--- config.mk ---
export PLATFORM = asap7
export DESIGN_NAME = alu_mc
export DESIGN_NICKNAME = d
export VERILOG_FILES = /design/src/rtl/alu_mc_pkg.sv /design/src/rtl/alu_rot_step.sv /design/src/rtl/alu_mc.sv
export SDC_FILE = /design/constraint.sdc
export NUM_CORES = 1
export LEC_CHECK = 0
export BUFFER_PORTS_ARGS = -buffer_cell BUFx2_ASAP7_75t_R
export CAP_MARGIN = 40
export CORE_MARGIN = 1.2
export CORE_UTILIZATION = 35
export CORNER = TC
export DETAILED_ROUTE_END_ITERATION = 7
export PLACE_DENSITY = 0.58
export SLEW_MARGIN = 20
export SYNTH_ARGS = -nofsm -noshare
export SYNTH_HDL_FRONTEND = slang
export SYNTH_SLANG_ARGS = --single-unit
--- constraint.sdc ---
# times in ps, capacitances in fF
create_clock -name clk -period 624 [get_ports clk]
set_clock_uncertainty 15 [all_clocks]
set_input_delay 62.4 -clock clk [delete_from_list [all_inputs] [get_ports clk]]
set_output_delay 62.4 -clock clk [all_outputs]
set_load 0.5 [all_outputs]
--- src/rtl/alu_mc_pkg.sv ---
// Shared types for the multi-cycle ALU: opcodes, control mask, flag register and FSM states.
// Optional multiplier is enabled by defining ALU_MC_MUL_EN.
package alu_mc_pkg;

  typedef enum logic [2:0] {
    op_add = 3'd0,
    op_and = 3'd1,
    op_or  = 3'd2,
    op_not = 3'd3,
    op_rl  = 3'd4,
    op_rr  = 3'd5,
    op_mul = 3'd6
  } opcode_t;

  typedef struct packed {
    logic S;
    logic C;
  } ctl_t;

  typedef struct packed {
    logic S;
    logic Z;
    logic C;
    logic V;
  } flags_t;

  localparam int ALU_MC_STATE_W = 2;

  typedef enum logic [ALU_MC_STATE_W-1:0] {
    IDLE = 2'd0,
    EXEC = 2'd1,
    DONE = 2'd2
  } alu_mc_state_t;

endpackage

--- src/rtl/alu_rot_step.sv ---
// One-bit rotate step (left or right) through an external carry, with optional
// carry feed-in or arithmetic sign fill on right rotates.
module alu_rot_step
  import alu_mc_pkg::*;
#(
  parameter int width = 8
) (
  input  logic [width-1:0] acc,
  input  logic             c_in,
  input  logic             left,
  input  ctl_t             ctl,
  output logic [width-1:0] acc_nxt,
  output logic             c_nxt
);

  logic fill_lsb;
  logic fill_msb;

  assign fill_lsb = ctl.C ? c_in : 1'b0;
  assign fill_msb = ctl.C ? c_in : (ctl.S ? acc[width-1] : 1'b0);

  always_comb begin
    // NOTE: every output gets a value before any branch so no latch can be inferred.
    acc_nxt = acc;
    c_nxt   = c_in;
    if (left) begin
      acc_nxt = {acc[width-2:0], fill_lsb};
      c_nxt   = acc[width-1];
    end else begin
      acc_nxt = {fill_msb, acc[width-1:1]};
      c_nxt   = acc[0];
    end
  end

endmodule

--- src/rtl/alu_mc.sv ---
// Multi-cycle ALU with valid/ready handshake, S/Z/C/V flag register and bit-serial rotates.
// Define ALU_MC_MUL_EN to build the shift-add multiplier for op_mul.
module alu_mc
  import alu_mc_pkg::*;
#(
  parameter int width   = 8,
  parameter int SHAMT_W = $clog2(width) + 1
) (
  input  logic               clk,
  input  logic               rst_n,
  input  logic               in_valid,
  output logic               in_ready,
  input  opcode_t            opcode,
  input  ctl_t               bmask,
  input  logic [width-1:0]   arg1,
  input  logic [width-1:0]   arg2,
  input  logic [SHAMT_W-1:0] shamt,
  output logic               out_valid,
  input  logic               out_ready,
  output logic [width-1:0]   dout,
  output logic [width-1:0]   dout_hi,
  output flags_t             flags
);

  localparam logic [SHAMT_W-1:0] WIDTH_CNT = SHAMT_W'(width);
  localparam logic [SHAMT_W-1:0] ONE_CNT   = SHAMT_W'(1);

  alu_mc_state_t state_q, state_d;

  opcode_t            op_q;
  ctl_t               ctl_q;
  logic [width-1:0]   a_q, b_q;
  logic               shamt_zero_q;
  logic [SHAMT_W-1:0] cnt_q, cnt_init;
  logic [width-1:0]   acc_q;
  logic               cw_q;

  logic [width-1:0]   dout_q, dout_hi_q;
  flags_t             flags_q;

  logic accept, last, is_rot;

  assign accept    = (state_q == IDLE) && in_valid;
  assign last      = (state_q == EXEC) && (cnt_q == ONE_CNT);
  assign is_rot    = (op_q == op_rl) || (op_q == op_rr);
  assign in_ready  = (state_q == IDLE);
  assign out_valid = (state_q == DONE);
  assign dout      = dout_q;
  assign dout_hi   = dout_hi_q;
  assign flags     = flags_q;

  always_ff @(posedge clk or negedge rst_n) begin
    if (!rst_n) state_q <= IDLE;
    else        state_q <= state_d;
  end

  always_comb begin
    state_d = state_q;
    case (state_q)
      IDLE:    if (in_valid)  state_d = EXEC;
      EXEC:    if (last)      state_d = DONE;
      DONE:    if (out_ready) state_d = IDLE;
      default: state_d = IDLE;
    endcase
  end

  // Cycle budget per op: rotates take their saturated count (min 1), mul one cycle per bit.
  always_comb begin
    cnt_init = ONE_CNT;
    case (opcode)
      op_rl, op_rr: begin
        if (shamt > WIDTH_CNT)  cnt_init = WIDTH_CNT;
        else if (shamt != '0)   cnt_init = shamt;
      end
`ifdef ALU_MC_MUL_EN
      op_mul:  cnt_init = WIDTH_CNT;
`endif
      default: cnt_init = ONE_CNT;
    endcase
  end

  logic [width-1:0] rot_acc;
  logic             rot_c;

  alu_rot_step #(.width(width)) u_rot_step (
    .acc     (acc_q),
    .c_in    (cw_q),
    .left    (op_q == op_rl),
    .ctl     (ctl_q),
    .acc_nxt (rot_acc),
    .c_nxt   (rot_c)
  );

  logic [width-1:0] b_eff;
  logic             add_cin;
  logic [width:0]   sum;

  assign b_eff   = ctl_q.S ? ~b_q : b_q;
  assign add_cin = ctl_q.S ? (ctl_q.C ? flags_q.C : 1'b1) : (ctl_q.C & flags_q.C);
  assign sum     = {1'b0, a_q} + {1'b0, b_eff} + {{width{1'b0}}, add_cin};

`ifdef ALU_MC_MUL_EN
  logic [width-1:0] mul_hi_q;
  logic [width:0]   mul_sum;
  logic [width-1:0] mul_hi_nxt, mul_lo_nxt;

  // acc_q holds the shrinking multiplier in its low bits while the product's low half shifts in.
  assign mul_sum    = {1'b0, mul_hi_q} + (acc_q[0] ? {1'b0, a_q} : '0);
  assign mul_hi_nxt = mul_sum[width:1];
  assign mul_lo_nxt = {mul_sum[0], acc_q[width-1:1]};
`endif

  logic [width-1:0] res_lo, res_hi;
  flags_t           res_flags;

  always_comb begin
    res_lo    = '0;
    res_hi    = '0;
    res_flags = flags_q;
    case (op_q)
      op_add: begin
        res_lo      = sum[width-1:0];
        res_flags.C = sum[width];
        res_flags.V = (a_q[width-1] == b_eff[width-1]) && (sum[width-1] != a_q[width-1]);
      end
      op_and: begin
        res_lo      = a_q & b_q;
        res_flags.C = 1'b0;
        res_flags.V = 1'b0;
      end
      op_or: begin
        res_lo      = a_q | b_q;
        res_flags.C = 1'b0;
        res_flags.V = 1'b0;
      end
      op_not: begin
        res_lo      = ~b_q;
        res_flags.C = 1'b0;
        res_flags.V = 1'b0;
      end
      op_rl, op_rr: begin
        res_lo      = shamt_zero_q ? a_q : rot_acc;
        res_flags.C = shamt_zero_q ? flags_q.C : rot_c;
        res_flags.V = 1'b0;
      end
`ifdef ALU_MC_MUL_EN
      op_mul: begin
        res_lo      = mul_lo_nxt;
        res_hi      = mul_hi_nxt;
        res_flags.C = |mul_hi_nxt;
        res_flags.V = |mul_hi_nxt;
      end
`endif
      default: begin
        res_lo    = '0;
        res_flags = flags_q;
      end
    endcase
    if (op_q == op_add || op_q == op_and || op_q == op_or || op_q == op_not || is_rot) begin
      res_flags.S = res_lo[width-1];
      res_flags.Z = (res_lo == '0);
    end
`ifdef ALU_MC_MUL_EN
    if (op_q == op_mul) begin
      res_flags.S = res_lo[width-1];
      res_flags.Z = ({res_hi, res_lo} == '0);
    end
`endif
  end

  // NOTE: sequential state uses non-blocking assignments so every register samples pre-edge values.
  always_ff @(posedge clk or negedge rst_n) begin
    if (!rst_n) begin
      // NOTE: working registers are reset too, so an op aborted by reset leaves nothing stale behind.
      op_q         <= op_add;
      ctl_q        <= '0;
      a_q          <= '0;
      b_q          <= '0;
      shamt_zero_q <= 1'b0;
      cnt_q        <= '0;
      acc_q        <= '0;
      cw_q         <= 1'b0;
      dout_q       <= '0;
      dout_hi_q    <= '0;
      flags_q      <= '0;
`ifdef ALU_MC_MUL_EN
      mul_hi_q     <= '0;
`endif
    end else if (accept) begin
      op_q         <= opcode;
      ctl_q        <= bmask;
      a_q          <= arg1;
      b_q          <= arg2;
      shamt_zero_q <= (shamt == '0);
      cnt_q        <= cnt_init;
      cw_q         <= flags_q.C;
`ifdef ALU_MC_MUL_EN
      acc_q        <= (opcode == op_mul) ? arg2 : arg1;
      mul_hi_q     <= '0;
`else
      acc_q        <= arg1;
`endif
    end else if (state_q == EXEC) begin
      cnt_q <= cnt_q - ONE_CNT;
      if (is_rot && !shamt_zero_q) begin
        acc_q <= rot_acc;
        cw_q  <= rot_c;
      end
`ifdef ALU_MC_MUL_EN
      if (op_q == op_mul) begin
        acc_q    <= mul_lo_nxt;
        mul_hi_q <= mul_hi_nxt;
      end
`endif
      if (last) begin
        dout_q    <= res_lo;
        dout_hi_q <= res_hi;
        flags_q   <= res_flags;
      end
    end
  end

endmodule

==> impl_metrics.json <==
{
  "worst_ep_arrival_time_ps": 492,
  "port-buffer-count": 42,
  "worst-path-max-fanout": 5,
  "critPathLaunchType": "register",
  "maxCapViolations": 0,
  "maximum_single_stage_delay_on_the_critical_path_ps": 79,
  "htreeDepth": 2,
  "holdPathStages": 2,
  "place.gp.congestion": 0.598,
  "share_of_flip_flops_with_an_asynchronous_set_or_reset_pct": 100,
  "grt_start_max_net_pins": 50,
  "detail_route.wirelength_microns": 1190,
  "drc": 0,
  "via_count_of_the_first_global_routing_pass": 3510,
  "setup_viol": 0,
  "worst_slack_ps": 164,
  "ys_dominant_reg_cell": "DFFASRHQNx1",
  "grt.overflow.total": 0,
  "startpoint_of_the_worst_hold_path": "arg2[4]",
  "critical_path.n_buffers_inverters": 1,
  "hpwlAfterDp_microns": 924,
  "synthesis.area_per_instance_sq_um": 0.132,
  "synth.top_cells.by_area": "DFFASRHQNx1 34%, AO21x1 8.4%, AND2x2 5.0%",
  "layout.filler_cells": 807,
  "data_required_time_of_the_worst_path_ps": 655,
  "multi_input_area_sq_um": 30.7,
  "core.rowCount": 45,
  "timing_max_transition_violations_final": 0,
  "cpMaxStageDelayCell": "DFFASRHQNx1",
  "clk_root_buffer_cell": "BUFx4",
  "fin_crit_sh_pct": 73.8,
  "finalSetupTns_ps": 0,
  "worstMarginPinSlew_ps": 234,
  "dp_slack_ps": 167,
  "worstHoldPathType": "input pin to register",
  "drt_first_iter_violations": 161,
  "synth_area_sq_um": 54.2,
  "yosysTopAreaCellShare_pct": 34.3,
  "clock_tree.buffer_depth": 2,
  "p_leak_nw": 39.2,
  "drt-vias-per-instance": 6.82,
  "nets": 519,
  "register_to_register_path_setup_slack_ps": 164,
  "wl_m2_microns": 498,
  "num_io_pins": 51,
  "cts_inserted_buffers": 5,
  "number_of_vias_after_detailed_routing": 3951,
  "layout-drive-gt1-share_pct": 33.5,
  "tritoncts": "built",
  "core-area_sq_um": 150,
  "vertical_die_dimension_microns": 14.8,
  "synth_most_common_cell": "AO21x1",
  "cts_sinks": 49,
  "yosys_warnings": 1,
  "initial_core_util_pct": 36.1,
  "yosys_reg_bits": 49,
  "synthesis.instances": 409,
  "vdd.ir_drop.worst_mv": 2.41,
  "dieWidth_microns": 14.8,
  "worst_reg2reg_startpoint": "ctl_q[0]$_DFFE_PN0P_",
  "skew_pair_late_insertion_delay_ps": 62,
  "clk_transition_reported_paths_ps": 30,
  "fmax_ghz": 2.17,
  "area.sequential_sq_um": 18.6,
  "n_antenna_cell": 0,
  "slew-limit-headroom_pct": 26.9,
  "grt_setup_unrepaired": "false",
  "detail_route_m4_wl_microns": 85,
  "synthDominantAreaCellType": "DFFASRHQNx1",
  "wl_m3_microns": 570,
  "top_layer": "M5",
  "design.die.area_sq_um": 220,
  "rr_worst_depth": 12,
  "r2r-end": "dout[6]$_DFFE_PN0P_",
  "worst_path_dominant_cell_family": "compound AO/OA/AOI/OAI gates",
  "cts_repair_resize_count": 0,
  "ant_nets_after_route": 0,
  "hold_violations": 0,
  "number_of_distinct_library_cells_after_synthesis": 42,
  "routedWlPerCell_microns": 2.06,
  "detailedRoute.firstPassIterationCount": 4,
  "worst_hold_path.endpoint": "b_q[4]$_DFFE_PN0P_",
  "power_density_nw_per_um2": 14400,
  "yosysSeqAreaShare_pct": 34.3,
  "synth_commonest_cells": "52 x AO21x1, 49 x DFFASRHQNx1, 44 x INVx1",
  "end_kind": "register",
  "post_cts.repair.setup_buffers": 0,
  "min_period_ps": 460,
  "critPathKind": "register to register",
  "critical_path.cell_chain": "NAND2x1 -> OA21x2 -> FAx1 -> INVx1 -> FAx1 -> AND2x2 -> MAJx2 -> OR4x1 -> OA211x2 -> XOR2x2 -> AO21x1 -> OA21x2",
  "result_of_the_run": "finished, final reports clean",
  "track_usage_pct": 6.61,
  "grt_pass1_wl_microns": 1870,
  "synth_to_layout_area_growth_pct": 12.5,
  "holdBufCountCts": 0
}
## worst max-delay path by stage
stage	end	startpoint	cells past startpoint
after global routing	dout[6]$_DFFE_PN0P_	b_q[0]$_DFFE_PN0P_	11
after detailed placement	flags[1]$_DFFE_PN0P_	b_q[0]$_DFFE_PN0P_	11
final	dout[6]$_DFFE_PN0P_	ctl_q[0]$_DFFE_PN0P_	12
after CTS	dout[6]$_DFFE_PN0P_	b_q[0]$_DFFE_PN0P_	11
after floorplan	flags[1]$_DFFE_PN0P_	ctl_q[1]$_DFFE_PN0P_	12
after global placement	flags[1]$_DFFE_PN0P_	b_q[0]$_DFFE_PN0P_	11
## sequential cells by signal (all words and copies together), names as in the netlist
| signal | flops |
|---|---|
| cw_q | 1 |
| acc_q | 8 |
| state_q | 2 |
| ctl_q | 2 |
| b_q | 8 |
| a_q | 8 |
| cnt_q | 4 |
| op_q | 3 |
| dout | 8 |
| shamt_zero_q | 1 |
| flags | 4 |
## cells by family after synthesis
kind of cell / Yosys count / synth area share, %
AOI/OAI and AO/OA: 145 / 30.4
and+or+nand+nor: 107 / 17.7
buffers and inverters: 78 / 8.96
DFF: 49 / 34.3
xor gates and xnor gates: 24 / 7.27
adders and majority gates: 4 / 1.24
other: 2 / 0.161
## final cells by class
| cell class | instances | share of cell area, % |
|---|---|---|
| tie cells | 57 | 4.09 |
| multi-input cells | 280 | 50.3 |
| clock inverters | 2 | 0.335 |
| clock buffers | 6 | 1.17 |
| repair buffers | 50 | 6.05 |
| inverters | 45 | 3.25 |
| flip-flops and latches | 49 | 30.5 |
| well taps | 90 | 4.31 |
## report_power, final
group	switching, mW	total [mW]	internal (mW)
clock network	0.0333	0.0565	0.0232
logic	0.289	0.592	0.303
registers	0.0705	0.231	0.161
## through the flow
stage	hold slack (ps)	power, mW	util [%]	area (sq um)	cells
2_1_floorplan	26.2	0.766	-	56.6	464
3_3_place_gp	43.5	0.826	39.7	59.7	566
3_5_place_dp	45.9	0.827	39.7	59.7	566
4_1_cts	0.994	0.883	40.3	60.6	574
5_1_grt	0.304	0.919	40.6	60.9	579
6_report	3.10	0.880	40.6	60.9	579
## metal layers
metal	vias up	track usage (%)
M4	36	2.00
M1	1492	-
M3	207	12.5
M2	2216	15.7
M7	-	0
M5	0	1.99
M6	0	0
## placed cells by master (no fill, tap or decap), types with 2 or more instances in the layout
cell and count:
OA21x2 22, NOR2x1 28, AOI21x1 15, MAJx2 2, OR3x1 10, AND5x1 2
INVx1 44, AND4x1 3, AO221x1 3, BUFx4 5, XNOR2x2 10, DFFASRHQNx1 49
TIEHIx1 49, NAND2x1 13, BUFx2 47, BUFx3 3, OAI21x1 11, OR2x2 3
OA211x2 17, AO32x1 2, AO222x2 3, XNOR2x1 6, AO21x1 52, XOR2x2 8
AND2x2 31, OR4x1 3, AND3x1 12, FAx1 2, TIELOx1 8, AOI211x1 9
OA222x2 2, OA22x2 3
## worst register-to-register path: stages, from the launching register on
cell and delay, ps:
DFFASRHQNx1 79, NAND2x1 22, OA21x2 26, FAx1 27, INVx1 29, FAx1 34, AND2x2 31, MAJx2 30
OR4x1 35, OA211x2 39, XOR2x2 38, AO21x1 19, OA21x2 21
Note: power is estimated with default switching activity, not from simulation.
